The PDK used here is ASAP7 with modified .lib files: the timing, capacitance and power values were changed, while the .lef, .gds and wire RC files are unchanged. All results below are for the modified .lib, and differ from what the original PDK gives.

## src/rtl/pc_pkg.sv

```systemverilog
// Shared definitions for the program-counter unit and the hazard logic.
// Lists the next-PC sources and the default address width and reset PC.
package pc_pkg;

    localparam int ADDR_W_DEF   = 16;
    localparam int RESET_PC_DEF = 0;

    typedef enum logic [2:0] {
        SRC_SEQ,
        SRC_BR,
        SRC_JMP,
        SRC_CALL,
        SRC_RET,
        SRC_HOLD
    } pc_src_e;

endpackage

```

## src/rtl/ret_addr_stack.sv

```systemverilog
// Return-address LIFO. It performs one push or one pop per cycle.
// A push when full or a pop when empty is dropped here; the caller raises the flags.
module ret_addr_stack #(
    parameter int RAS_DEPTH = 4,
    parameter int ADDR_W    = 16
) (
    input  logic                           clk,
    input  logic                           rst,
    input  logic                           push_i,
    input  logic                           pop_i,
    input  logic [ADDR_W-1:0]              din_i,
    output logic [ADDR_W-1:0]              dout_o,
    output logic [$clog2(RAS_DEPTH+1)-1:0] cnt_o,
    output logic                           full_o,
    output logic                           empty_o
);
    localparam int CNT_W = $clog2(RAS_DEPTH+1);
    localparam int IDX_W = (RAS_DEPTH > 1) ? $clog2(RAS_DEPTH) : 1;

    logic [ADDR_W-1:0] mem_q [RAS_DEPTH];
    logic [CNT_W-1:0]  cnt_q, cnt_d;
    logic              do_push, do_pop;

    assign full_o  = (cnt_q == CNT_W'(RAS_DEPTH));
    assign empty_o = (cnt_q == '0);
    assign do_push = push_i && !full_o;
    assign do_pop  = pop_i && !empty_o && !push_i;

    // The top entry is read combinationally. Its value is meaningless while the stack is empty.
    assign dout_o = mem_q[IDX_W'(cnt_q - 1'b1)];
    assign cnt_o  = cnt_q;

    always_comb begin
        cnt_d = cnt_q;
        if (do_push)     cnt_d = cnt_q + 1'b1;
        else if (do_pop) cnt_d = cnt_q - 1'b1;
    end

    always_ff @(posedge clk) begin
        if (rst) cnt_q <= '0;
        else     cnt_q <= cnt_d;
    end

    always_ff @(posedge clk) begin
        if (!rst && do_push) mem_q[IDX_W'(cnt_q)] <= din_i;
    end

endmodule

```

## src/rtl/pc_sequencer.sv

```systemverilog
// Program counter with next-PC selection: sequential, branch, jump, call and return.
// It also holds the sticky overflow and underflow flags for the return stack.
module pc_sequencer
    import pc_pkg::*;
#(
    parameter int ADDR_W    = ADDR_W_DEF,
    parameter int STEP      = 1,
    parameter int OFF_W     = 8,
    parameter int RAS_DEPTH = 4,
    parameter int RESET_PC  = RESET_PC_DEF
) (
    input  logic                           clk,
    input  logic                           rst,
    input  logic                           stall_i,
    input  logic                           jump_i,
    input  logic                           call_i,
    input  logic                           ret_i,
    input  logic                           br_taken_i,
    input  logic [OFF_W-1:0]               br_off_i,
    input  logic [ADDR_W-1:0]              tgt_i,
    output logic [ADDR_W-1:0]              pc_o,
    output logic [ADDR_W-1:0]              pc_seq_o,
    output logic                           redirect_o,
    output logic [$clog2(RAS_DEPTH+1)-1:0] ras_cnt_o,
    output logic                           ras_ovf_o,
    output logic                           ras_unf_o
);
    pc_src_e                  src;
    logic [ADDR_W-1:0]        pc_q, pc_d;
    logic                     redir_q, redir_d;
    logic                     ovf_q, ovf_d, unf_q, unf_d;
    logic                     ras_push, ras_pop, ras_full, ras_empty;
    logic [ADDR_W-1:0]        ras_top;
    logic signed [OFF_W-1:0]  off_s;

    assign off_s    = br_off_i;
    assign pc_seq_o = pc_q + ADDR_W'(STEP);

    always_comb begin
        src = SRC_SEQ;
        if (stall_i)         src = SRC_HOLD;
        else if (jump_i)     src = SRC_JMP;
        else if (call_i)     src = SRC_CALL;
        else if (ret_i)      src = SRC_RET;
        else if (br_taken_i) src = SRC_BR;
    end

    assign ras_push = (src == SRC_CALL);
    assign ras_pop  = (src == SRC_RET);

    always_comb begin
        pc_d    = pc_seq_o;
        redir_d = 1'b0;
        ovf_d   = ovf_q;
        unf_d   = unf_q;
        case (src)
            SRC_HOLD: pc_d = pc_q;
            SRC_JMP: begin
                pc_d    = tgt_i;
                redir_d = 1'b1;
            end
            SRC_CALL: begin
                pc_d    = tgt_i;
                redir_d = 1'b1;
                ovf_d   = ovf_q | ras_full;
            end
            // A return on an empty stack falls through to sequential. It still counts as a redirect.
            SRC_RET: begin
                pc_d    = ras_empty ? pc_seq_o : ras_top;
                redir_d = 1'b1;
                unf_d   = unf_q | ras_empty;
            end
            SRC_BR: begin
                pc_d    = pc_q + ADDR_W'(off_s);
                redir_d = 1'b1;
            end
            default: pc_d = pc_seq_o;
        endcase
    end

    always_ff @(posedge clk) begin
        if (rst) begin
            pc_q    <= ADDR_W'(RESET_PC);
            redir_q <= 1'b0;
            ovf_q   <= 1'b0;
            unf_q   <= 1'b0;
        end else begin
            pc_q    <= pc_d;
            redir_q <= redir_d;
            ovf_q   <= ovf_d;
            unf_q   <= unf_d;
        end
    end

    ret_addr_stack #(
        .RAS_DEPTH (RAS_DEPTH),
        .ADDR_W    (ADDR_W)
    ) u_ras (
        .clk     (clk),
        .rst     (rst),
        .push_i  (ras_push),
        .pop_i   (ras_pop),
        .din_i   (pc_seq_o),
        .dout_o  (ras_top),
        .cnt_o   (ras_cnt_o),
        .full_o  (ras_full),
        .empty_o (ras_empty)
    );

    assign pc_o       = pc_q;
    assign redirect_o = redir_q;
    assign ras_ovf_o  = ovf_q;
    assign ras_unf_o  = unf_q;

endmodule

```

## config.mk

```make
export PLATFORM = asap7
export DESIGN_NAME = pc_sequencer
export DESIGN_NICKNAME = d
export VERILOG_FILES = /design/src/rtl/pc_pkg.sv /design/src/rtl/ret_addr_stack.sv /design/src/rtl/pc_sequencer.sv
export SDC_FILE = /design/constraint.sdc
export NUM_CORES = 1
export LEC_CHECK = 0
export BUFFER_PORTS_ARGS = -buffer_cell BUFx2_ASAP7_75t_R
export CORE_MARGIN = 2
export CORE_UTILIZATION = 36
export CORNER = WC
export DETAILED_ROUTE_END_ITERATION = 10
export PLACE_DENSITY = 0.58
export SYNTH_ARGS = -nofsm -noshare
export SYNTH_HDL_FRONTEND = slang
export SYNTH_SLANG_ARGS = --single-unit
export WC_NLDM_LIB_FILES = /design/modified/asap7sc7p5t_AO_RVT_SS_nldm_211120.lib /design/modified/asap7sc7p5t_INVBUF_RVT_SS_nldm_220122.lib /design/modified/asap7sc7p5t_OA_RVT_SS_nldm_211120.lib /design/modified/asap7sc7p5t_SIMPLE_RVT_SS_nldm_211120.lib /design/modified/asap7sc7p5t_SEQ_RVT_SS_nldm_220123.lib
```

## constraint.sdc

```tcl
# times in ps, capacitances in fF
create_clock -name clk -period 1232 [get_ports clk]
set_input_delay 61.6 -clock clk [delete_from_list [all_inputs] [get_ports clk]]
set_output_delay 61.6 -clock clk [all_outputs]
set_load 2 [all_outputs]
```

## asap7_excerpts/config.mk

```make
# Excerpt of asap7/config.mk
# A value set with ?= is a default, which the design's own settings replace.
export DONT_USE_CELLS          = *x1p*_ASAP7* *xp*_ASAP7*
export DONT_USE_CELLS          += SDF* ICG*
export PLACE_DENSITY ?= 0.60
export MIN_ROUTING_LAYER       ?= M2
export MIN_CLK_ROUTING_LAYER   ?= M4
export MAX_ROUTING_LAYER       ?= M7
```

## asap7_excerpts/tech.lef

```lef
# Excerpt of asap7/lef/asap7_tech_1x_201209.lef
LAYER M2
  TYPE ROUTING ;
  DIRECTION HORIZONTAL ;
  WIDTH 0.018 ;
  PITCH 0.045 0.036 ;
END M2
LAYER M3
  TYPE ROUTING ;
  DIRECTION VERTICAL ;
  PITCH 0.036 ;
  WIDTH 0.018 ;
END M3
LAYER M4
  TYPE ROUTING ;
  DIRECTION HORIZONTAL ;
  PITCH 0.048 ;
  WIDTH 0.024 ;
END M4
LAYER M5
  TYPE ROUTING ;
  DIRECTION VERTICAL ;
  PITCH 0.048 ;
  WIDTH 0.024 ;
END M5
LAYER M6
  TYPE ROUTING ;
  DIRECTION HORIZONTAL ;
  PITCH 0.064 ;
  WIDTH 0.032 ;
END M6
LAYER M7
  TYPE ROUTING ;
  DIRECTION VERTICAL ;
  PITCH 0.064 ;
  WIDTH 0.032 ;
  TYPE ROUTING ;
  DIRECTION VERTICAL ;
END M7
# Excerpt of asap7/lef/asap7sc7p5t_28_R_1x_220121a.lef
SITE asap7sc7p5t
  CLASS CORE ;
  SIZE 0.054 BY 0.270 ;
END asap7sc7p5t
```

## asap7_excerpts/setRC.tcl

```tcl
# Excerpt of asap7/setRC.tcl
# Resistance in kohm and capacitance in fF, per um of wire. Final timing uses extracted values instead.
set_layer_rc -layer M2 -resistance 4.62311E-02 -capacitance 1.84542E-01
set_layer_rc -layer M3 -resistance 3.63251E-02 -capacitance 1.53955E-01
set_layer_rc -layer M4 -resistance 2.03083E-02 -capacitance 1.89434E-01
set_layer_rc -layer M5 -resistance 1.93005E-02 -capacitance 1.71593E-01
set_layer_rc -layer M6 -resistance 1.18619E-02 -capacitance 1.76146E-01
set_layer_rc -layer M7 -resistance 1.25311E-02 -capacitance 1.47030E-01
set_wire_rc -signal -resistance 3.23151E-02 -capacitance 1.73323E-01
set_wire_rc -clock -resistance 5.13971E-02 -capacitance 1.44549E-01
```

## asap7_excerpts/modified/cells.lib

```liberty
/* modified .lib: these are not the original PDK's values */
/* An excerpt, not the whole library; the values are the modified ones that the flow read. It holds,
   for a selection of cell families, the type with the most instances after synthesis of run 1. Some
   cells of the worst setup path after layout of run 1 are included. Delay tables are given for some
   arcs of that path, cut to the rows and columns near its slews and loads. Where several tables fit
   an arc's edges, the slowest sets its delay; tables that set no delay on this path are left out.
   Further tables are examples, with their first few index points only. All files have the units and
   conditions of the first. Everything else is left out. */
/* /design/modified/asap7sc7p5t_AO_RVT_SS_nldm_211120.lib (modified) */
library (asap7sc7p5t_AO_RVT_SS_nldm_211120) {
  delay_model : table_lookup;
  capacitive_load_unit (1,ff);
  leakage_power_unit : "1pW";
  time_unit : "1ps";
  voltage_unit : "1V";
  nom_voltage : 0.63;
  lu_table_template (delay_template_7x7_x1) {
    variable_1 : input_net_transition;
    variable_2 : total_output_net_capacitance;
  }
  cell (AO21x1_ASAP7_75t_R) {
    area : 0.08748;
    leakage_power () {
      value : 2473.13;
    }
    pin (Y) {
      direction : output;
      function : "(A1 * A2) + (B)";
      timing () {
        related_pin : "A1";
        timing_sense : positive_unate;
        timing_type : combinational;
        cell_rise (delay_template_7x7_x1) {
          index_1 ("5, 10, 20");
          index_2 ("0.72, 1.44, 2.88");
          values ( \
            "17.4166, 21.1227, 27.9509", \
            "18.3078, 22.0162, 28.8433", \
            "20.0317, 23.7158, 30.5452" \
          );
        }
      }
    }
    pin (A1) {
      direction : input;
      capacitance : 0.478491;
    }
    pin (A2) {
      direction : input;
      capacitance : 0.491274;
    }
    pin (B) {
      direction : input;
      capacitance : 0.492101;
    }
  }
}
/* /design/modified/asap7sc7p5t_INVBUF_RVT_SS_nldm_220122.lib (modified) */
library (asap7sc7p5t_INVBUF_RVT_SS_nldm_211120) {
  lu_table_template (delay_template_7x7_x1) {
    variable_1 : input_net_transition;
    variable_2 : total_output_net_capacitance;
  }
  cell (BUFx2_ASAP7_75t_R) {
    area : 0.0729;
    leakage_power () {
      value : 2093.35;
    }
    pin (Y) {
      direction : output;
      function : "A";
      timing () {
        related_pin : "A";
        timing_sense : positive_unate;
        timing_type : combinational;
        cell_rise (delay_template_7x7_x1) {
          index_1 ("20, 40");
          index_2 ("2.88, 5.76");
          values ( \
            "29.1914, 37.2171", \
            "34.8566, 42.8898" \
          );
        }
      }
    }
    pin (A) {
      direction : input;
      capacitance : 0.410265;
    }
  }
  cell (INVx1_ASAP7_75t_R) {
    area : 0.04374;
    leakage_power () {
      value : 891.019;
    }
    pin (Y) {
      direction : output;
      function : "!A";
      timing () {
        related_pin : "A";
        timing_sense : negative_unate;
        timing_type : combinational;
        cell_rise (delay_template_7x7_x1) {
          index_1 ("5, 10, 20");
          index_2 ("0.72, 1.44");
          values ( \
            "12.9168, 19.0103", \
            "15.2172, 21.3526", \
            "19.773, 26.0374" \
          );
        }
      }
    }
    pin (A) {
      direction : input;
      capacitance : 0.457225;
    }
  }
}
/* /design/modified/asap7sc7p5t_OA_RVT_SS_nldm_211120.lib (modified) */
library (asap7sc7p5t_OA_RVT_SS_nldm_211120) {
  lu_table_template (delay_template_7x7_x1) {
    variable_1 : input_net_transition;
    variable_2 : total_output_net_capacitance;
  }
  power_lut_template (power_template_7x7_x1) {
    variable_1 : input_transition_time;
    variable_2 : total_output_net_capacitance;
  }
  cell (OA21x2_ASAP7_75t_R) {
    area : 0.10206;
    leakage_power () {
      value : 2720.29;
    }
    pin (Y) {
      direction : output;
      function : "(A1 * B) + (A2 * B)";
      timing () {
        related_pin : "A1";
        timing_sense : positive_unate;
        timing_type : combinational;
        cell_rise (delay_template_7x7_x1) {
          index_1 ("5, 10");
          index_2 ("1.44, 2.88, 5.76");
          values ( \
            "25.0638, 29.8796, 38.2851", \
            "26.3346, 31.157, 39.5653" \
          );
        }
      }
      internal_power () {
        related_pin : "B";
        when : "(!A1 * A2)";
        rise_power (power_template_7x7_x1) {
          index_1 ("5, 10, 20");
          index_2 ("1.44, 2.88");
          values ( \
            "0.242271, 0.252914", \
            "0.238881, 0.249149", \
            "0.233156, 0.242454" \
          );
        }
      }
    }
    pin (A1) {
      direction : input;
      capacitance : 0.559175;
    }
    pin (A2) {
      direction : input;
      capacitance : 0.591787;
    }
    pin (B) {
      direction : input;
      capacitance : 0.579453;
    }
  }
}
/* /design/modified/asap7sc7p5t_SIMPLE_RVT_SS_nldm_211120.lib (modified) */
library (asap7sc7p5t_SIMPLE_RVT_SS_nldm_211120) {
  lu_table_template (delay_template_7x7_x1) {
    variable_1 : input_net_transition;
    variable_2 : total_output_net_capacitance;
  }
  power_lut_template (power_template_7x7_x1) {
    variable_1 : input_transition_time;
    variable_2 : total_output_net_capacitance;
  }
  cell (AND2x2_ASAP7_75t_R) {
    area : 0.08748;
    leakage_power () {
      value : 2913.41;
    }
    pin (Y) {
      direction : output;
      function : "(A * B)";
      timing () {
        related_pin : "A";
        timing_sense : positive_unate;
        timing_type : combinational;
        cell_rise (delay_template_7x7_x1) {
          index_1 ("5, 10");
          index_2 ("1.44, 2.88");
          values ( \
            "25.2151, 30.271", \
            "26.4858, 31.5392" \
          );
        }
      }
    }
    pin (A) {
      direction : input;
      capacitance : 0.349047;
    }
    pin (B) {
      direction : input;
      capacitance : 0.382503;
    }
  }
  cell (FAx1_ASAP7_75t_R) {
    area : 0.20412;
    leakage_power () {
      value : 5317.03;
    }
    pin (CON) {
      direction : output;
      function : "(!A * !B) + (!A * !CI) + (!B * !CI)";
      timing () {
        related_pin : "A";
        timing_sense : negative_unate;
        timing_type : combinational;
        cell_rise (delay_template_7x7_x1) {
          index_1 ("5, 10, 20");
          index_2 ("0.72, 1.44, 2.88");
          values ( \
            "23.5095, 31.0305, 45.946", \
            "24.8828, 32.4267, 47.378", \
            "27.3085, 34.8792, 49.8165" \
          );
        }
      }
    }
    pin (SN) {
      direction : output;
      function : "(A * B * !CI) + (A * !B * CI) + (!A * B * CI) + (!A * !B * !CI)";
    }
    pin (A) {
      direction : input;
      capacitance : 1.54691;
    }
    pin (B) {
      direction : input;
      capacitance : 1.69259;
    }
    pin (CI) {
      direction : input;
      capacitance : 1.28441;
    }
  }
  cell (NAND2x1_ASAP7_75t_R) {
    area : 0.08748;
    leakage_power () {
      value : 2070.4;
    }
    pin (Y) {
      direction : output;
      function : "(!A) + (!B)";
      timing () {
        related_pin : "A";
        timing_sense : negative_unate;
        timing_type : combinational;
        cell_rise (delay_template_7x7_x1) {
          index_1 ("5, 10");
          index_2 ("0.72, 1.44");
          values ( \
            "15.3981, 20.2807", \
            "17.0895, 22.0139" \
          );
        }
      }
      internal_power () {
        related_pin : "B";
        rise_power (power_template_7x7_x1) {
          index_1 ("5, 10, 20");
          index_2 ("0.72, 1.44, 2.88");
          values ( \
            "0.235348, 0.242709, 0.248064", \
            "0.225682, 0.234899, 0.241283", \
            "0.218176, 0.223148, 0.232455" \
          );
        }
      }
    }
    pin (A) {
      direction : input;
      capacitance : 0.841658;
    }
    pin (B) {
      direction : input;
      capacitance : 0.841244;
    }
  }
  cell (NOR2x1_ASAP7_75t_R) {
    area : 0.08748;
    leakage_power () {
      value : 1650.09;
    }
    pin (Y) {
      direction : output;
      function : "(!A * !B)";
      timing () {
        related_pin : "A";
        timing_sense : negative_unate;
        timing_type : combinational;
        cell_rise (delay_template_7x7_x1) {
          index_1 ("5, 10");
          index_2 ("0.72, 1.44");
          values ( \
            "10.4585, 13.9461", \
            "11.6826, 15.196" \
          );
        }
      }
    }
    pin (A) {
      direction : input;
      capacitance : 0.883793;
    }
    pin (B) {
      direction : input;
      capacitance : 0.898315;
    }
  }
  cell (OR2x2_ASAP7_75t_R) {
    area : 0.08748;
    leakage_power () {
      value : 2231.08;
    }
    pin (Y) {
      direction : output;
      function : "(A) + (B)";
    }
    pin (A) {
      direction : input;
      capacitance : 0.435191;
    }
    pin (B) {
      direction : input;
      capacitance : 0.447875;
    }
  }
  cell (OR4x1_ASAP7_75t_R) {
    area : 0.10206;
    pin (Y) {
      direction : output;
      function : "(A) + (B) + (C) + (D)";
      timing () {
        related_pin : "C";
        timing_sense : positive_unate;
        timing_type : combinational;
        cell_fall (delay_template_7x7_x1) {
          index_1 ("40, 80");
          index_2 ("2.88, 5.76, 11.52");
          values ( \
            "89.5701, 108.614, 142.332", \
            "97.0575, 116.245, 150.032" \
          );
        }
      }
    }
    pin (A) {
      direction : input;
      capacitance : 0.509669;
    }
    pin (B) {
      direction : input;
      capacitance : 0.46909;
    }
    pin (C) {
      direction : input;
      capacitance : 0.465385;
    }
    pin (D) {
      direction : input;
      capacitance : 0.48295;
    }
  }
  cell (XNOR2x2_ASAP7_75t_R) {
    area : 0.16038;
    leakage_power () {
      value : 4821.54;
    }
    pin (Y) {
      direction : output;
      function : "(A * B) + (!A * !B)";
      timing () {
        related_pin : "B";
        timing_sense : negative_unate;
        timing_type : combinational;
        when : "!A";
        cell_rise (delay_template_7x7_x1) {
          index_1 ("20, 40");
          index_2 ("2.88, 5.76, 11.52");
          values ( \
            "50.9701, 60.4228, 78.7005", \
            "56.4907, 66.0714, 84.2613" \
          );
        }
      }
    }
    pin (A) {
      direction : input;
      capacitance : 0.911213;
    }
    pin (B) {
      direction : input;
      capacitance : 0.867379;
    }
  }
}
/* /design/modified/asap7sc7p5t_SEQ_RVT_SS_nldm_220123.lib (modified) */
library (asap7sc7p5t_SEQ_RVT_SS_nldm_220123) {
  lu_table_template (delay_template_7x7) {
    variable_1 : input_net_transition;
    variable_2 : total_output_net_capacitance;
  }
  power_lut_template (passive_power_template_7x1) {
    variable_1 : input_transition_time;
  }
  cell (DFFHQNx1_ASAP7_75t_R) {
    area : 0.2916;
    leakage_power () {
      value : 3809.37;
    }
    pin (QN) {
      direction : output;
      function : "IQN";
      timing () {
        related_pin : "CLK";
        timing_sense : non_unate;
        timing_type : rising_edge;
        cell_fall (delay_template_7x7) {
          index_1 ("20, 40");
          index_2 ("2.88, 5.76, 11.52");
          values ( \
            "95.7604, 114.813, 145.952", \
            "102.591, 121.647, 152.842" \
          );
        }
      }
    }
    pin (CLK) {
      direction : input;
      capacitance : 0.433239;
      internal_power () {
        when : "(!D * !QN)";
        fall_power (passive_power_template_7x1) {
          index_1 ("5, 10, 20");
          values ( \
            "0.7627, 0.759146, 0.752222" \
          );
        }
      }
    }
    pin (D) {
      direction : input;
      capacitance : 0.508984;
    }
    ff (IQN,IQNN) {
      clocked_on : "CLK";
      next_state : "!D";
    }
  }
}
```

(results with the modified .lib)
== Word-level counts from Yosys, hierarchy flattened ==
Memories as Yosys holds them, arrays and structs flattened.
Index checks and enable logic that the tools add are counted.

* Output and inout bits: 38
* Bits of input ports: 31
* Memory bits (writable): 64
* Logic and storage cells: 42
* Memories: 1
* Flip-flop bits (word level): 22

{| class="wikitable"
|+ Memory list
! memory !! words !! width !! read ports !! clocked after memory_dff !! wr ports !! line !! text
|-
| u_ras.mem_q || 4 || 16 || 1 || 0 || 1 || ret_addr_stack.sv:20 || <nowiki>logic [ADDR_W-1:0] mem_q [RAS_DEPTH];</nowiki>
|}

* Reduce and logical (&&, ||, !) cells: 12
* Add/sub/neg operators: 4
* Bitwise gates (word level): 2
* Muxes and demuxes: 12
* Eq/ne operators: 6

{| class="wikitable"
|+ Operator list
! operator !! number
|-
| $pmux W16 S4 || 1
|-
| $mux W3 || 6
|-
| $add A16 B1 Y16 const B || 1
|-
| $add A16 B16 Y16 || 1
|-
| $mux W16 || 1
|-
| $eq A3 B3 Y1 const B || 3
|-
| $eq A3 B2 Y1 const B || 2
|-
| $logic_and A1 B1 Y1 || 4
|-
| $logic_not A1 Y1 || 4
|-
| $mux W1 || 4
|-
| $reduce_or A4 Y1 || 1
|-
| $add A3 B1 Y3 const B || 1
|-
| $eq A3 B1 Y1 const B || 1
|-
| $logic_not A3 Y1 || 1
|-
| $sub A3 B1 Y3 const B || 1
|-
| $or A1 B1 Y1 || 2
|-
| $reduce_bool A2 Y1 || 1
|-
| $reduce_or A2 Y1 || 1
|}

== Longest topological paths before layout ==
Gate-level depths: netlist of run 1.

* Word-level depth: 10
* Mapped depth: 12
* Gate-level depth less buffers: 10

== By module ==
A second synthesis of run 1 with hierarchy kept.

* Cell total of the unflattened synthesis: 634
* Area, all modules: 78.455 um^2

{| class="wikitable"
|+ By module, submodules not included
! module !! cells each !! area each (um^2) !! sequential area each (um^2) !! instances
|-
| ret_addr_stack || 352 || 45.329 || 19.537 || 1
|-
| pc_sequencer || 282 || 33.126 || 5.540 || 1
|}

== Worst setup path before layout of run 1 ==
Ideal clock, no wire load.

* Kind: flip-flop to flip-flop
* Start point: register pc_q[0] (netlist: pc_o[0])
* End point: register pc_q[15] (netlist: pc_o[15])
* Cell stages (with the launch flop): 10
* Setup time: 28.1 ps
* Path slack: 670.1 ps
* Clock period less this slack: 561.9 ps
* Buffers on the path: 2
* Arrival: 533.9 ps
* Required time: 1203.9 ps
* Cell sequence: DFFHQNx1 -> BUFx6f -> OR5x1 -> OR4x1 -> BUFx3 -> OR5x1 -> XNOR2x2 -> AO21x1 -> AO31x2 -> OA31x2

* Cells in the longest elaborated chain, start to end: 3
* Elaborated cells between the ends (all ways): 4
* Classes of those cells: 2 x add/sub; 2 x mux

{| class="wikitable"
|+ Ends and longest elaborated chain
! what !! line !! text
|-
| start, declared || pc_sequencer.sv:29 || <nowiki>logic [ADDR_W-1:0] pc_q, pc_d;</nowiki>
|-
| start signal, assigned || pc_sequencer.sv:83 || <nowiki>pc_q <= ADDR_W'(RESET_PC);</nowiki>
|-
| start signal, assigned || pc_sequencer.sv:88 || <nowiki>pc_q <= pc_d;</nowiki>
|-
| $add A16 B1 Y16 (*) || pc_sequencer.sv:37 || <nowiki>assign pc_seq_o = pc_q + ADDR_W'(STEP);</nowiki>
|-
| named net pc_seq_o[15] || pc_sequencer.sv:22 || <nowiki>output logic [ADDR_W-1:0] pc_seq_o,</nowiki>
|-
| $mux W16 || pc_sequencer.sv:69 || <nowiki>pc_d = ras_empty ? pc_seq_o : ras_top;</nowiki>
|-
| $pmux W16 S4 (*) || pc_sequencer.sv:56 || <nowiki>case (src)</nowiki>
|}

Mark *: on every way through the listed nets, which the timed path passes. The rest lies on a longest branch.
A chain may end at the register's enable or synchronous reset.

== Worst setup path after layout of run 1 ==
* Start point: register pc_q[0] (netlist: pc_o[0])
* End point: output pc_seq_o[15]

* Cells in the longest elaborated chain, start to end: 1

{| class="wikitable"
|+ Ends and longest elaborated chain
! what !! line
|-
| $add A16 B1 Y16 || pc_sequencer.sv:37
|-
| end, declared || pc_sequencer.sv:22
|}

Every way passes these cells.

== Cells and area after synthesis of run 1, for the excerpt's cell types ==
{| class="wikitable"
|+ Cells by type
! cell !! number !! area of all instances (um^2)
|-
| DFFHQNx1 || 86 || 25.078
|-
| NAND2x1 || 74 || 6.474
|-
| OA21x2 || 59 || 6.022
|-
| INVx1 || 57 || 2.493
|-
| BUFx2 || 54 || 3.937
|-
| AO21x1 || 52 || 4.549
|-
| NOR2x1 || 27 || 2.362
|-
| XNOR2x2 || 25 || 4.010
|-
| OR2x2 || 25 || 2.187
|-
| AND2x2 || 22 || 1.925
|-
| OR4x1 || 11 || 1.123
|-
| FAx1 || 1 || 0.204
|-
| other types (24) || 164 || 20.879
|-
| all cells || 657 || 81.240
|}

== Cell delays on the worst setup path of the routed design of run 1 ==
With extracted wires. A load is pins plus wire; the timer also models wire resistance, so a delay can differ from the table's value at that load.

* Kind: flip-flop to output port
* Launch clock arrival: 77.3 ps

{| class="wikitable"
|+ Arc by arc
! cell !! timing arc !! edges !! input wire delay (ps) !! input transition (ps) !! fanout !! load (fF) !! arc delay (ps) !! output arrival (ps)
|-
| DFFHQNx1 || CLK to QN || rise to fall || 0.0 || 35.5 || 11 || 7.63 || 129.5 || 206.7
|-
| OR5x1 || A to Y || fall to fall || 1.7 || 103.6 || 4 || 3.72 || 116.7 || 325.2
|-
| OR4x1 || C to Y || fall to fall || 0.7 || 68.8 || 7 || 6.32 || 116.8 || 442.7
|-
| OR5x1 || D to Y || fall to fall || 0.6 || 92.8 || 1 || 1.01 || 97.6 || 540.9
|-
| XNOR2x2 || B to Y || fall to rise || 0.1 || 34.4 || 6 || 4.16 || 58.9 || 599.8
|-
| BUFx2 || A to Y || rise to rise || 0.8 || 39.2 || 1 || 3.01 || 34.7 || 635.4
|}

* Arrival: 636.0 ps
* Required time: 1170.4 ps
* Path slack: 534.4 ps

(results with the modified .lib)
==> results of run 1 <==
## stage by stage
stage	std cells	total power (uW)	instance area [um2]
CTS	805	256	87.9
detailed placement	789	214	86.1
global placement	789	213	86.1
global route	806	262	88.0
finish	806	256	88.0
floorplan	657	204	81.2
## timing repair
action	in CTS	in global routing
hold endpoints to repair	0	2
hold buffers	0	1
resized for setup	0	0
## kinds of logic (layout without fill, tap and decap cells)
group / after synthesis / in the layout / synth area share [%]
fa+ha+maj: 2 / 2 / 0.413
flops: 86 / 86 / 30.9
buf+inv: 113 / 152 / 8.20
compound gates: 224 / 224 / 31.8
simple gates: 199 / 199 / 22.2
xor+xnor: 33 / 33 / 6.51
## cell usage after synthesis, types with 4 or more instances
library cell,n
OR4x1,11
AND2x2,22
XNOR2x2,25
NOR2x1,27
INVx1,57
BUFx2,54
OAI21x1,21
OA31x2,4
OR2x2,25
OR3x1,15
AO32x1,8
OA21x2,59
OA211x2,32
NAND2x1,74
DFFHQNx1,86
AND3x1,13
AOI21x1,6
AO22x1,7
XOR2x2,8
AND4x1,4
AO221x1,26
AO21x1,52
## worst min path at each step
stage / end / slack (ps) / depth (start not counted)
finish: ras_ovf_o$_SDFFE_PP0P_ / 23 / 3
global route: ras_ovf_o$_SDFFE_PP0P_ / 18 / 3
CTS: ras_ovf_o$_SDFFE_PP0P_ / 2 / 2
detailed placement: ras_ovf_o$_SDFFE_PP0P_ / 72 / 1
global placement: ras_ovf_o$_SDFFE_PP0P_ / 71 / 1
floorplan: ras_ovf_o$_SDFFE_PP0P_ / 68 / 1
## routing by layer
layer  routed length (um)  part of all wire, %  up-vias  global-route usage (%)
M1                      -                    -     2347                       -
M2                    810                   40     3440                    14.9
M3                    968                   48      333                    13.1
M4                    170                  8.5       51                    2.32
M5                     52                  2.6        2                    1.33
M6                      0                    0        0                       0
M7                      0                    0        -                       0
## critical path, stage by stage, from the launching register on
cell,delay [ps]
DFFHQNx1,129
OR5x1,117
OR4x1,117
OR5x1,98
XNOR2x2,59
BUFx2,35
## power by group through the flow
stage	Combinational [uW]	Sequential [uW]	Clock, uW
detailed placement	68.4	145	0
global placement	68.1	145	0
finish	68.6	141	45.9
global route	71.3	142	48.5
CTS	68.7	141	46.3
floorplan	61.2	143	0
## state kept, by name, summed over array words and instances (netlist names)
name and flops:
u_ras.mem_q 64, pc_o 16, u_ras.cnt_o 3, ras_ovf_o 1
ras_unf_o 1, redirect_o 1
## layout make-up
type,count,area (um2)
clock buffer,10,1.02
clock inverter,6,0.729
fill,1109,134
inverter,57,2.51
multi-input combinational,458,49.5
sequential,86,25.1
tap,110,3.21
timing repair buffer,79,5.90
==> metrics.md, run 1 <==
| Metric | Value |
|---|---|
| Total GRT Usage | `6.51%` |
| Top-area cell type share of the netlist area | `30.9%` |
| Slew headroom | `36.5%` |
| Maximum VDD drop | `0.00105 V` |
| Net Switching | `51.9 uW` |
| Setup violators final | `0` |
| Critical path class | `flip-flop to output pin` |
| 1st-iter DRT viols | `203` |
| Starting density of the core | `36.6%` |
| Reg2reg setup slack | `612 ps` |
| Core Region | `222 um2` |
| RSZ-0062 raised after global routing | `false` |
| Dpl hpwl | `1450 um` |
| Number of vias per cell | `7.66` |
| Most frequent cells in the layout | `DFFHQNx1, NAND2x1, BUFx2, OA21x2, INVx1` |
| Total Nets Final | `723` |
| Bufs on Longest Clock Path | `2` |
| Post-synthesis sequential area ratio | `30.9%` |
| Via count | `6173` |
| Synth unique cells | `36` |
| Post-Place Setup Slack | `621 ps` |
| Synth area leader | `DFFHQNx1` |
| I/O Buffers | `68` |
| # rows | `55` |
| Clock transition at path regs | `35 ps` |
| Worst Min Path Start | `rst` |
| CP endpoint | `pc_seq_o[15]` |
| CTS Buf Count | `9` |
| Worst reg2reg path depth | `7` |
| Skew final | `6.16 ps` |
| WL final | `2000 um` |
| Main flop type after synthesis | `DFFHQNx1` |
| First-pass GRT wire length | `3050 um` |
| Root Driver | `BUFx4` |
| Sequential share of power | `55.2%` |
| CP max FO | `11` |
| Yosys warning count | `1` |
| Clock Power Share | `18.0%` |
| Min Clock Period, post-route | `698 ps` |
| MaxCap Viol Count | `0` |
| Vias in the first global route | `5484` |
| CP startpoint kind | `flip-flop` |
| Outcome | `finished, final reports clean` |
| Final setup margin | `534 ps` |
| Pin count of the biggest net entering global routing | `55` |
| Htree depth | `3` |
| Crit Reg-Reg Endpoint | `pc_o[15]$_SDFFE_PP0N_` |
| Antenna diodes | `0` |
| GPL Wtd Cong | `0.564` |
| HP Class | `primary input to flip-flop` |
| Clk Latency, worst-skew pair | `77 ps` |
| Hold_ws | `22.7 ps` |
| PwrDens | `2910 mW/mm2` |
| Mean routed wirelength per cell | `2.48 um` |
| First drt pass iteration count | `4` |
| Crit path DAT | `636 ps` |
| Chip Width | `19.0 um` |
| Area contributors post-synth | `DFFHQNx1, NAND2x1, OA21x2, AO21x1, XNOR2x2` |
| Tcrit/Tclk final | `56.6%` |
| Logic gate share of total power | `26.8%` |
| Pins over their slew limit | `0` |
| Switching Share | `20.3%` |
| Final Hold Vio Count | `0` |
| Worst setup EP type | `output pin` |
| Avg Cell Area, Syn | `0.124 um2` |
| Worst Max-Slew Pin Slew | `203 ps` |
| GR Overflow Total | `0` |
| Synth async-reset ratio | `0%` |
| Fmax | `1430 MHz` |
| CP Launch Point | `pc_o[0]$_SDFFE_PP0N_` |
| Post CTS Setup Buffer Count | `0` |
| Fraction of layout cells with a size suffix above 1 | `40.1%` |
| Commonest non-fill, non-tap cell in the layout | `DFFHQNx1` |
| IO Pins | `69` |
| Post-Route Utilization | `39.6%` |
| CP required | `1170 ps` |
| Area delta synth->final | `8.27%` |
| Post-route setup TNS | `0 ps` |
| TritonCTS clock tree | `built` |
| Net count after synthesis | `689` |
| Post-Syn Area | `81.2 um2` |
| Leak | `1.35 uW` |
| Drc violations | `0` |
| Die H | `19.0 um` |
| Die ar. | `362 um2` |
| Clock Sinks | `86` |
| Worst r2r src | `pc_o[0]$_SDFFE_PP0N_` |
| Synth Register Bits | `86` |
| Synthesized instance count | `657` |
| Post-route ant nets | `0` |
| Int Pwr | `202 uW` |
No activity file was read; power rests on OpenSTA's default activity.
==> run 2, diff against run 1 <==
--- a/config.mk
+++ b/config.mk
@@ -10,7 +10,7 @@
 export CORE_UTILIZATION = 36
 export CORNER = WC
 export DETAILED_ROUTE_END_ITERATION = 10
-export PLACE_DENSITY = 0.58
+export PLACE_DENSITY = 0.6
 export SYNTH_ARGS = -nofsm -noshare
 export SYNTH_HDL_FRONTEND = slang
 export SYNTH_SLANG_ARGS = --single-unit
==> constraint.sdc (replaced) <==
# times in ps, capacitances in fF
create_clock -name clk -period 630 [get_ports clk]
set_input_delay 31.5 -clock clk [delete_from_list [all_inputs] [get_ports clk]]
set_output_delay 31.5 -clock clk [all_outputs]
set_load 2 [all_outputs]
(results with the modified .lib)
==> run 2 against run 1 <==
  * Die area unchanged
  * Clock power up 100%
  * Via count up 0.28%
  * Routed wire length up 1.5%
  * Core utilization up 0.80 points
  * Largest cell class unchanged
==> metrics.md, run 2 (synthesis results as in run 1) <==
| Metric | Value |
|---|---|
| Post-route ant nets | `0 (unchanged)` |
| Register area | `25.1 um2 (unchanged)` |
| WL final | `2030 um (+1.5%)` |
| Bufs on Longest Clock Path | `2 (unchanged)` |
| Crit path DAT | `572 ps (-64 ps)` |
| Dpl hpwl | `1470 um (+1.8%)` |
| Starting density of the core | `36.6% (unchanged)` |
| Max reg flops | `64 (unchanged)` |
| M4 wire length | `188 um (+11%)` |
| M2 wire length | `775 um (-4.3%)` |
| Slew headroom | `45.1% (+8.5 points)` |
| Die ar. | `362 um2 (unchanged)` |
| Maximum VDD drop | `0.00167 V (+59%)` |
| Worst Max-Slew Pin Slew | `176 ps (-27.3 ps)` |
| RSZ-0062 raised after global routing | `false` |
| 1st-iter DRT viols | `169 (-17%)` |
| Min Clock Period, post-route | `603 ps` |
| CP max FO | `6 (-5)` |
| Final Hold Vio Count | `0 (unchanged)` |
| Clock transition at path regs | `36 ps (about the same)` |
| Leak | `1.39 uW (+2.7%)` |
| GPL Wtd Cong | `0.547 (-3.0%)` |
| Most frequent cells in the layout | `DFFHQNx1, NAND2x1, BUFx2, OA21x2, INVx1` |
| CTS Buf Count | `9 (unchanged)` |
| TritonCTS clock tree | `built` |
| PwrDens | `5620 mW/mm2 (+93%)` |
| Post-Place Setup Slack | `55.7 ps (-565 ps)` |
| Outcome | `finished, final reports clean` |
| Post-route setup TNS | `0 ps (unchanged)` |
| Commonest non-fill, non-tap cell in the layout | `DFFHQNx1` |
| Antenna diodes | `0 (unchanged)` |
| Vias in the first global route | `5762 (+5.1%)` |
| Critical path class | `flip-flop to output pin` |
| M3 wire len | `1010 um (+4.8%)` |
| Via count | `6190 (+0.28%)` |
| Root Driver | `BUFx4` |
| Total GRT Usage | `6.65% (+0.15 points)` |
| Number of vias per cell | `7.56 (-1.3%)` |
| Reg2reg setup slack | `75 ps (-537 ps)` |
| Pins over their slew limit | `0 (unchanged)` |
| Chip Width | `19.0 um (unchanged)` |
| Fraction of layout cells with a size suffix above 1 | `41.3% (+1.2 points)` |
| First-pass GRT wire length | `3130 um (+2.7%)` |
| Core Region | `222 um2 (unchanged)` |
| Fillers | `1085 (-2.2%)` |
| First drt pass iteration count | `4 (unchanged)` |
| Skew final | `5.65 ps (-0.519 ps)` |
| MaxCap Viol Count | `0 (unchanged)` |
| IO Pins | `69 (unchanged)` |
| Worst setup EP type | `output pin` |
| HP Class | `primary input to flip-flop` |
| I/O Buffers | `68 (unchanged)` |
| Final setup margin | `26.8 ps (-508 ps)` |
| Pin count of the biggest net entering global routing | `39 (-29%)` |
| # rows | `55 (unchanged)` |
| Die H | `19.0 um (unchanged)` |
| Combined area of the multi-input logic cells | `49.5 um2 (about the same)` |
| Total Nets Final | `736 (+1.8%)` |
| CP required | `599 ps (-572 ps)` |
| Htree depth | `3 (unchanged)` |
| CP startpoint kind | `flip-flop` |
| Drc violations | `0 (unchanged)` |
| Mean routed wirelength per cell | `2.48 um (-0.11%)` |
| Tcrit/Tclk final | `95.8%` |
| Clk Latency, worst-skew pair | `77 ps (about the same)` |
| GR Overflow Total | `0 (unchanged)` |
| Setup violators final | `0 (unchanged)` |
| Clock Sinks | `86 (unchanged)` |
| Area delta synth->final | `10.5%` |
| Fmax | `1660 MHz` |
| Most flop-heavy register | `u_ras.mem_q` |
-- run 2: cell type report --
cell class	instances	share of cell area [%]
clock buffer	9	1.02
clock inverter	7	1.51
inverter	57	2.79
multi-input combinational	458	55.2
sequential	86	28.0
tap	110	3.57
timing repair buffer	92	7.96
-- run 2: path summary, 6_finish.rpt --
path                                              from                      to  cells past startpoint
worst max-delay path              pc_o[3]$_SDFFE_PP0N_            pc_seq_o[15]                      5
worst min-delay path                             ret_i   redirect_o$_SDFF_PP0_                      4
worst max register to register    pc_o[3]$_SDFFE_PP0N_   pc_o[15]$_SDFFE_PP0N_                      7
worst min register to register  ras_ovf_o$_SDFFE_PP0P_  ras_ovf_o$_SDFFE_PP0P_                      1
-- run 2: power by group --
group          switching [uW]  internal, uW
registers                12.4           261
logic                    44.7          91.0
clock network            48.2          45.6
total                     105           398
-- run 2: layer usage --
metal | track usage, % | share of wire, % | vias up
M7 | 0 | 0 | -
M6 | 0 | 0 | 0
M5 | 1.33 | 2.6 | 0
M4 | 2.76 | 9.3 | 46
M3 | 13.8 | 50 | 311
M2 | 14.4 | 38 | 3460
M1 | - | - | 2373
-- run 2: critical path: stages (launching register included) --
cell      delay [ps]
DFFHQNx1          97
OR5x1            108
OR4x2            103
OR5x1             91
XNOR2x2           59
BUFx2             34
-- run 2: repair_timing --
action	CTS	global route
setup buffers	0	5
hold buffers	2	0
resized for setup	0	1
setup endpoints to repair	0	2
hold endpoints to repair	4	0
-- run 2: metrics by stage --
| step | hold slack, ps | total power, uW | util [%] | instance area (um2) | cells |
|---|---|---|---|---|---|
| finish | 4.81 | 504 | 40.4 | 89.7 | 819 |
| global route | 3.38 | 515 | 40.4 | 89.7 | 819 |
| CTS | 2.27 | 505 | 40.2 | 89.3 | 814 |
| detailed placement | 61.5 | 418 | 39.1 | 86.9 | 796 |
| global placement | 61.0 | 417 | 39.1 | 86.9 | 796 |
| floorplan | 46.4 | 398 | - | 81.2 | 657 |
==> run 3, diff against run 2 <==
==> constraint.sdc (replaced) <==
# times in ps, capacitances in fF
create_clock -name clk -period 630 [get_ports clk]
set_input_delay 126 -clock clk [delete_from_list [all_inputs] [get_ports clk]]
set_output_delay 126 -clock clk [all_outputs]
set_load 2 [all_outputs]
(results with the modified .lib)
==> run 3 against run 2 <==
  * The flow now finishes with violations (negative setup slack)
  * Register-to-register slack improved by 9.9 ps
  * Routed wire length down 1.8%
  * Non-clock buffer count increased by 12
  * Critical path type unchanged
  * Critical endpoint unchanged
  * Largest power group unchanged
==> metrics.md, run 3 (synthesis results as in run 1) <==
| Metric | Value |
|---|---|
| GRT busiest layer | `M2` |
| First drt pass iteration count | `4 (unchanged)` |
| Starting density of the core | `36.6% (unchanged)` |
| Bufs on Longest Clock Path | `2 (unchanged)` |
| Worst reg2reg path depth | `11 (+4)` |
| TritonCTS clock tree | `built` |
| Worst Hold End | `ras_ovf_o$_SDFFE_PP0P_` |
| IO Pins | `69 (unchanged)` |
| Clk Latency, worst-skew pair | `77 ps (about the same)` |
| Post-Route Utilization | `40.7% (+0.32 points)` |
| Worst r2r src | `pc_o[0]$_SDFFE_PP0N_` |
| GR Overflow Total | `0 (unchanged)` |
| Grt M3 use | `13.2% (-0.56 points)` |
| Number of vias per cell | `7.55 (about the same)` |
| Pin count of the biggest net entering global routing | `30 (-23%)` |
| Crit path DAT | `516 ps (-56 ps)` |
| M2 Use GR | `14.0% (-0.38 points)` |
| Clock Sinks | `86 (unchanged)` |
| M4 Use GR | `2.64% (-0.12 points)` |
| Core Region | `222 um2 (unchanged)` |
| CTS Buf Count | `9 (unchanged)` |
| Worst setup EP type | `output pin` |
| Clock transition at path regs | `37 ps (about the same)` |
| Slew headroom | `45.1% (about the same)` |
| Tcrit/Tclk final | `102% (+6.1 points)` |
| Skew final | `6.51 ps (+0.868 ps)` |
| Max reg flops | `64 (unchanged)` |
| Worst Max-Slew Pin Slew | `176 ps (-0.0925 ps)` |
| Post-route ant nets | `0 (unchanged)` |
| Vias in the first global route | `5786 (+0.42%)` |
| WL final | `2000 um (-1.8%)` |
| Most flop-heavy register | `u_ras.mem_q` |
| Hold Path Cell Cnt | `2 (-2)` |
| Chip Width | `19.0 um (unchanged)` |
| Critical path class | `flip-flop to output pin` |
| PwrDens | `5580 mW/mm2 (-0.79%)` |
| Area delta synth->final | `11.3%` |
| Final setup margin | `-11.8 ps (-38.5 ps)` |
| Failing checks | `negative setup slack` |
| Register area | `25.1 um2 (unchanged)` |
| Post-route setup TNS | `-43.6 ps (-43.6 ps)` |
| Antenna diodes | `0 (unchanged)` |
| CP required | `504 ps (-95 ps)` |
| Fillers | `1095 (+0.92%)` |
| Total GRT Usage | `6.49% (-0.17 points)` |
| Setup violators final | `4 (+4)` |
| Die ar. | `362 um2 (unchanged)` |
| I/O Buffers | `68 (unchanged)` |
| Mean routed wirelength per cell | `2.40 um (-3.2%)` |
| # rows | `55 (unchanged)` |
| GPL Wtd Cong | `0.538 (-1.7%)` |
| Fmax | `1560 MHz (-6.0%)` |
| Post-CTS Hold Fix Bufs | `0 (-2)` |
| MaxCap Viol Count | `0 (unchanged)` |
| Min Clock Period, post-route | `642 ps (+38.5 ps)` |
| Reg2reg setup slack | `84 ps (+10 ps)` |
| 1st-iter DRT viols | `137 (-19%)` |
| Dpl cell area | `87.6 um2 (+0.87%)` |
| Root Driver | `BUFx4` |
| Final Hold Vio Count | `0 (unchanged)` |
| Commonest non-fill, non-tap cell in the layout | `DFFHQNx1` |
| Htree depth | `3 (unchanged)` |
| Crit Reg-Reg Endpoint | `pc_o[8]$_SDFFE_PP0N_` |
| CP startpoint kind | `flip-flop` |
| Drc violations | `0 (unchanged)` |
| Via count | `6278 (+1.4%)` |
| Fraction of layout cells with a size suffix above 1 | `42.2% (+0.84 points)` |
| Combined area of the multi-input logic cells | `49.6 um2 (about the same)` |
| Die H | `19.0 um (unchanged)` |
| Leak | `1.43 uW (+2.6%)` |
| Post-Place Setup Slack | `46.4 ps (-9.28 ps)` |
| Outcome | `complete, but fails checks` |
| CP max FO | `4 (-2)` |
| RSZ-0062 raised after global routing | `true` |
| Most frequent cells in the layout | `DFFHQNx1, NAND2x1, BUFx2, OA21x2, INVx1` |
| CP Launch Point | `pc_o[1]$_SDFFE_PP0N_` |
| Pins over their slew limit | `0 (unchanged)` |
| Worst Min Path Start | `rst` |
| Total Nets Final | `748 (+1.6%)` |
| Design Area, Final | `90.5 um2 (+0.80%)` |
| Dpl hpwl | `1480 um (+0.12%)` |
| Maximum VDD drop | `0.00155 V (-7.5%)` |
| First-pass GRT wire length | `3060 um (-2.3%)` |
| HP Class | `primary input to flip-flop` |
## run 3: cell types whose count changed in the layout (fill, tap and decap cells not counted), moves of 2 or more
cell | previous run | this run
BUFx2 | 70 | 63
BUFx3 | 20 | 36
BUFx6f | 2 | 5
CKINVDCx5p33 | 2 | 0
INVx2 | 1 | 3
INVx4 | 2 | 0
## run 3: critical path, cell delays in order, from the launching register on
cell and delay (ps):
DFFHQNx1 84, OR5x1 97, OR4x1 89, OR5x1 92
XNOR2x2 53, BUFx6f 23
## run 3: routing by layer
layer	up-vias	wire length (um)
M7	-	0
M6	0	0
M5	0	75
M4	51	197
M3	377	969
M2	3453	754
M1	2397	-
## run 3: layout make-up
cell class | count | share of cell area (%)
inverters | 57 | 2.77
clock inverters | 7 | 0.774
repair buffers | 104 | 9.36
multi-input cells | 458 | 54.8
flip-flops and latches | 86 | 27.7
well taps | 110 | 3.55
clock buffers | 9 | 1.02
## run 3: worst max path at each step
stage              endpoint  slack, ps
6_report       pc_seq_o[15]        -12
5_1_grt        pc_seq_o[12]        -22
4_1_cts        pc_seq_o[15]        -20
3_5_place_dp   pc_seq_o[13]         46
3_3_place_gp   pc_seq_o[13]         47
2_1_floorplan  pc_seq_o[15]         47
## run 3: metrics by stage
stage	hold WS, ps	total power, uW	std cells
floorplan	68.4	398	657
detailed placement	71.3	419	806
global route	65.0	515	831
CTS	67.2	505	829
global placement	71.4	418	806
finish	68.1	504	831
## run 3: where the power goes
part / switching [uW] / internal, uW / leakage [uW]
Sequential: 12.1 / 261 / 0.326
Combinational: 45.0 / 94.8 / 1.07
Clock: 45.8 / 44.1 / 0.0316
Total: 103 / 400 / 1.43
## run 3: timing repair
action,4_1_cts,5_1_grt
pin swaps,11,9
resized for setup,9,3
endpoints found under the setup margin,6,6
hold endpoints to repair,0,0
setup buffers,7,2
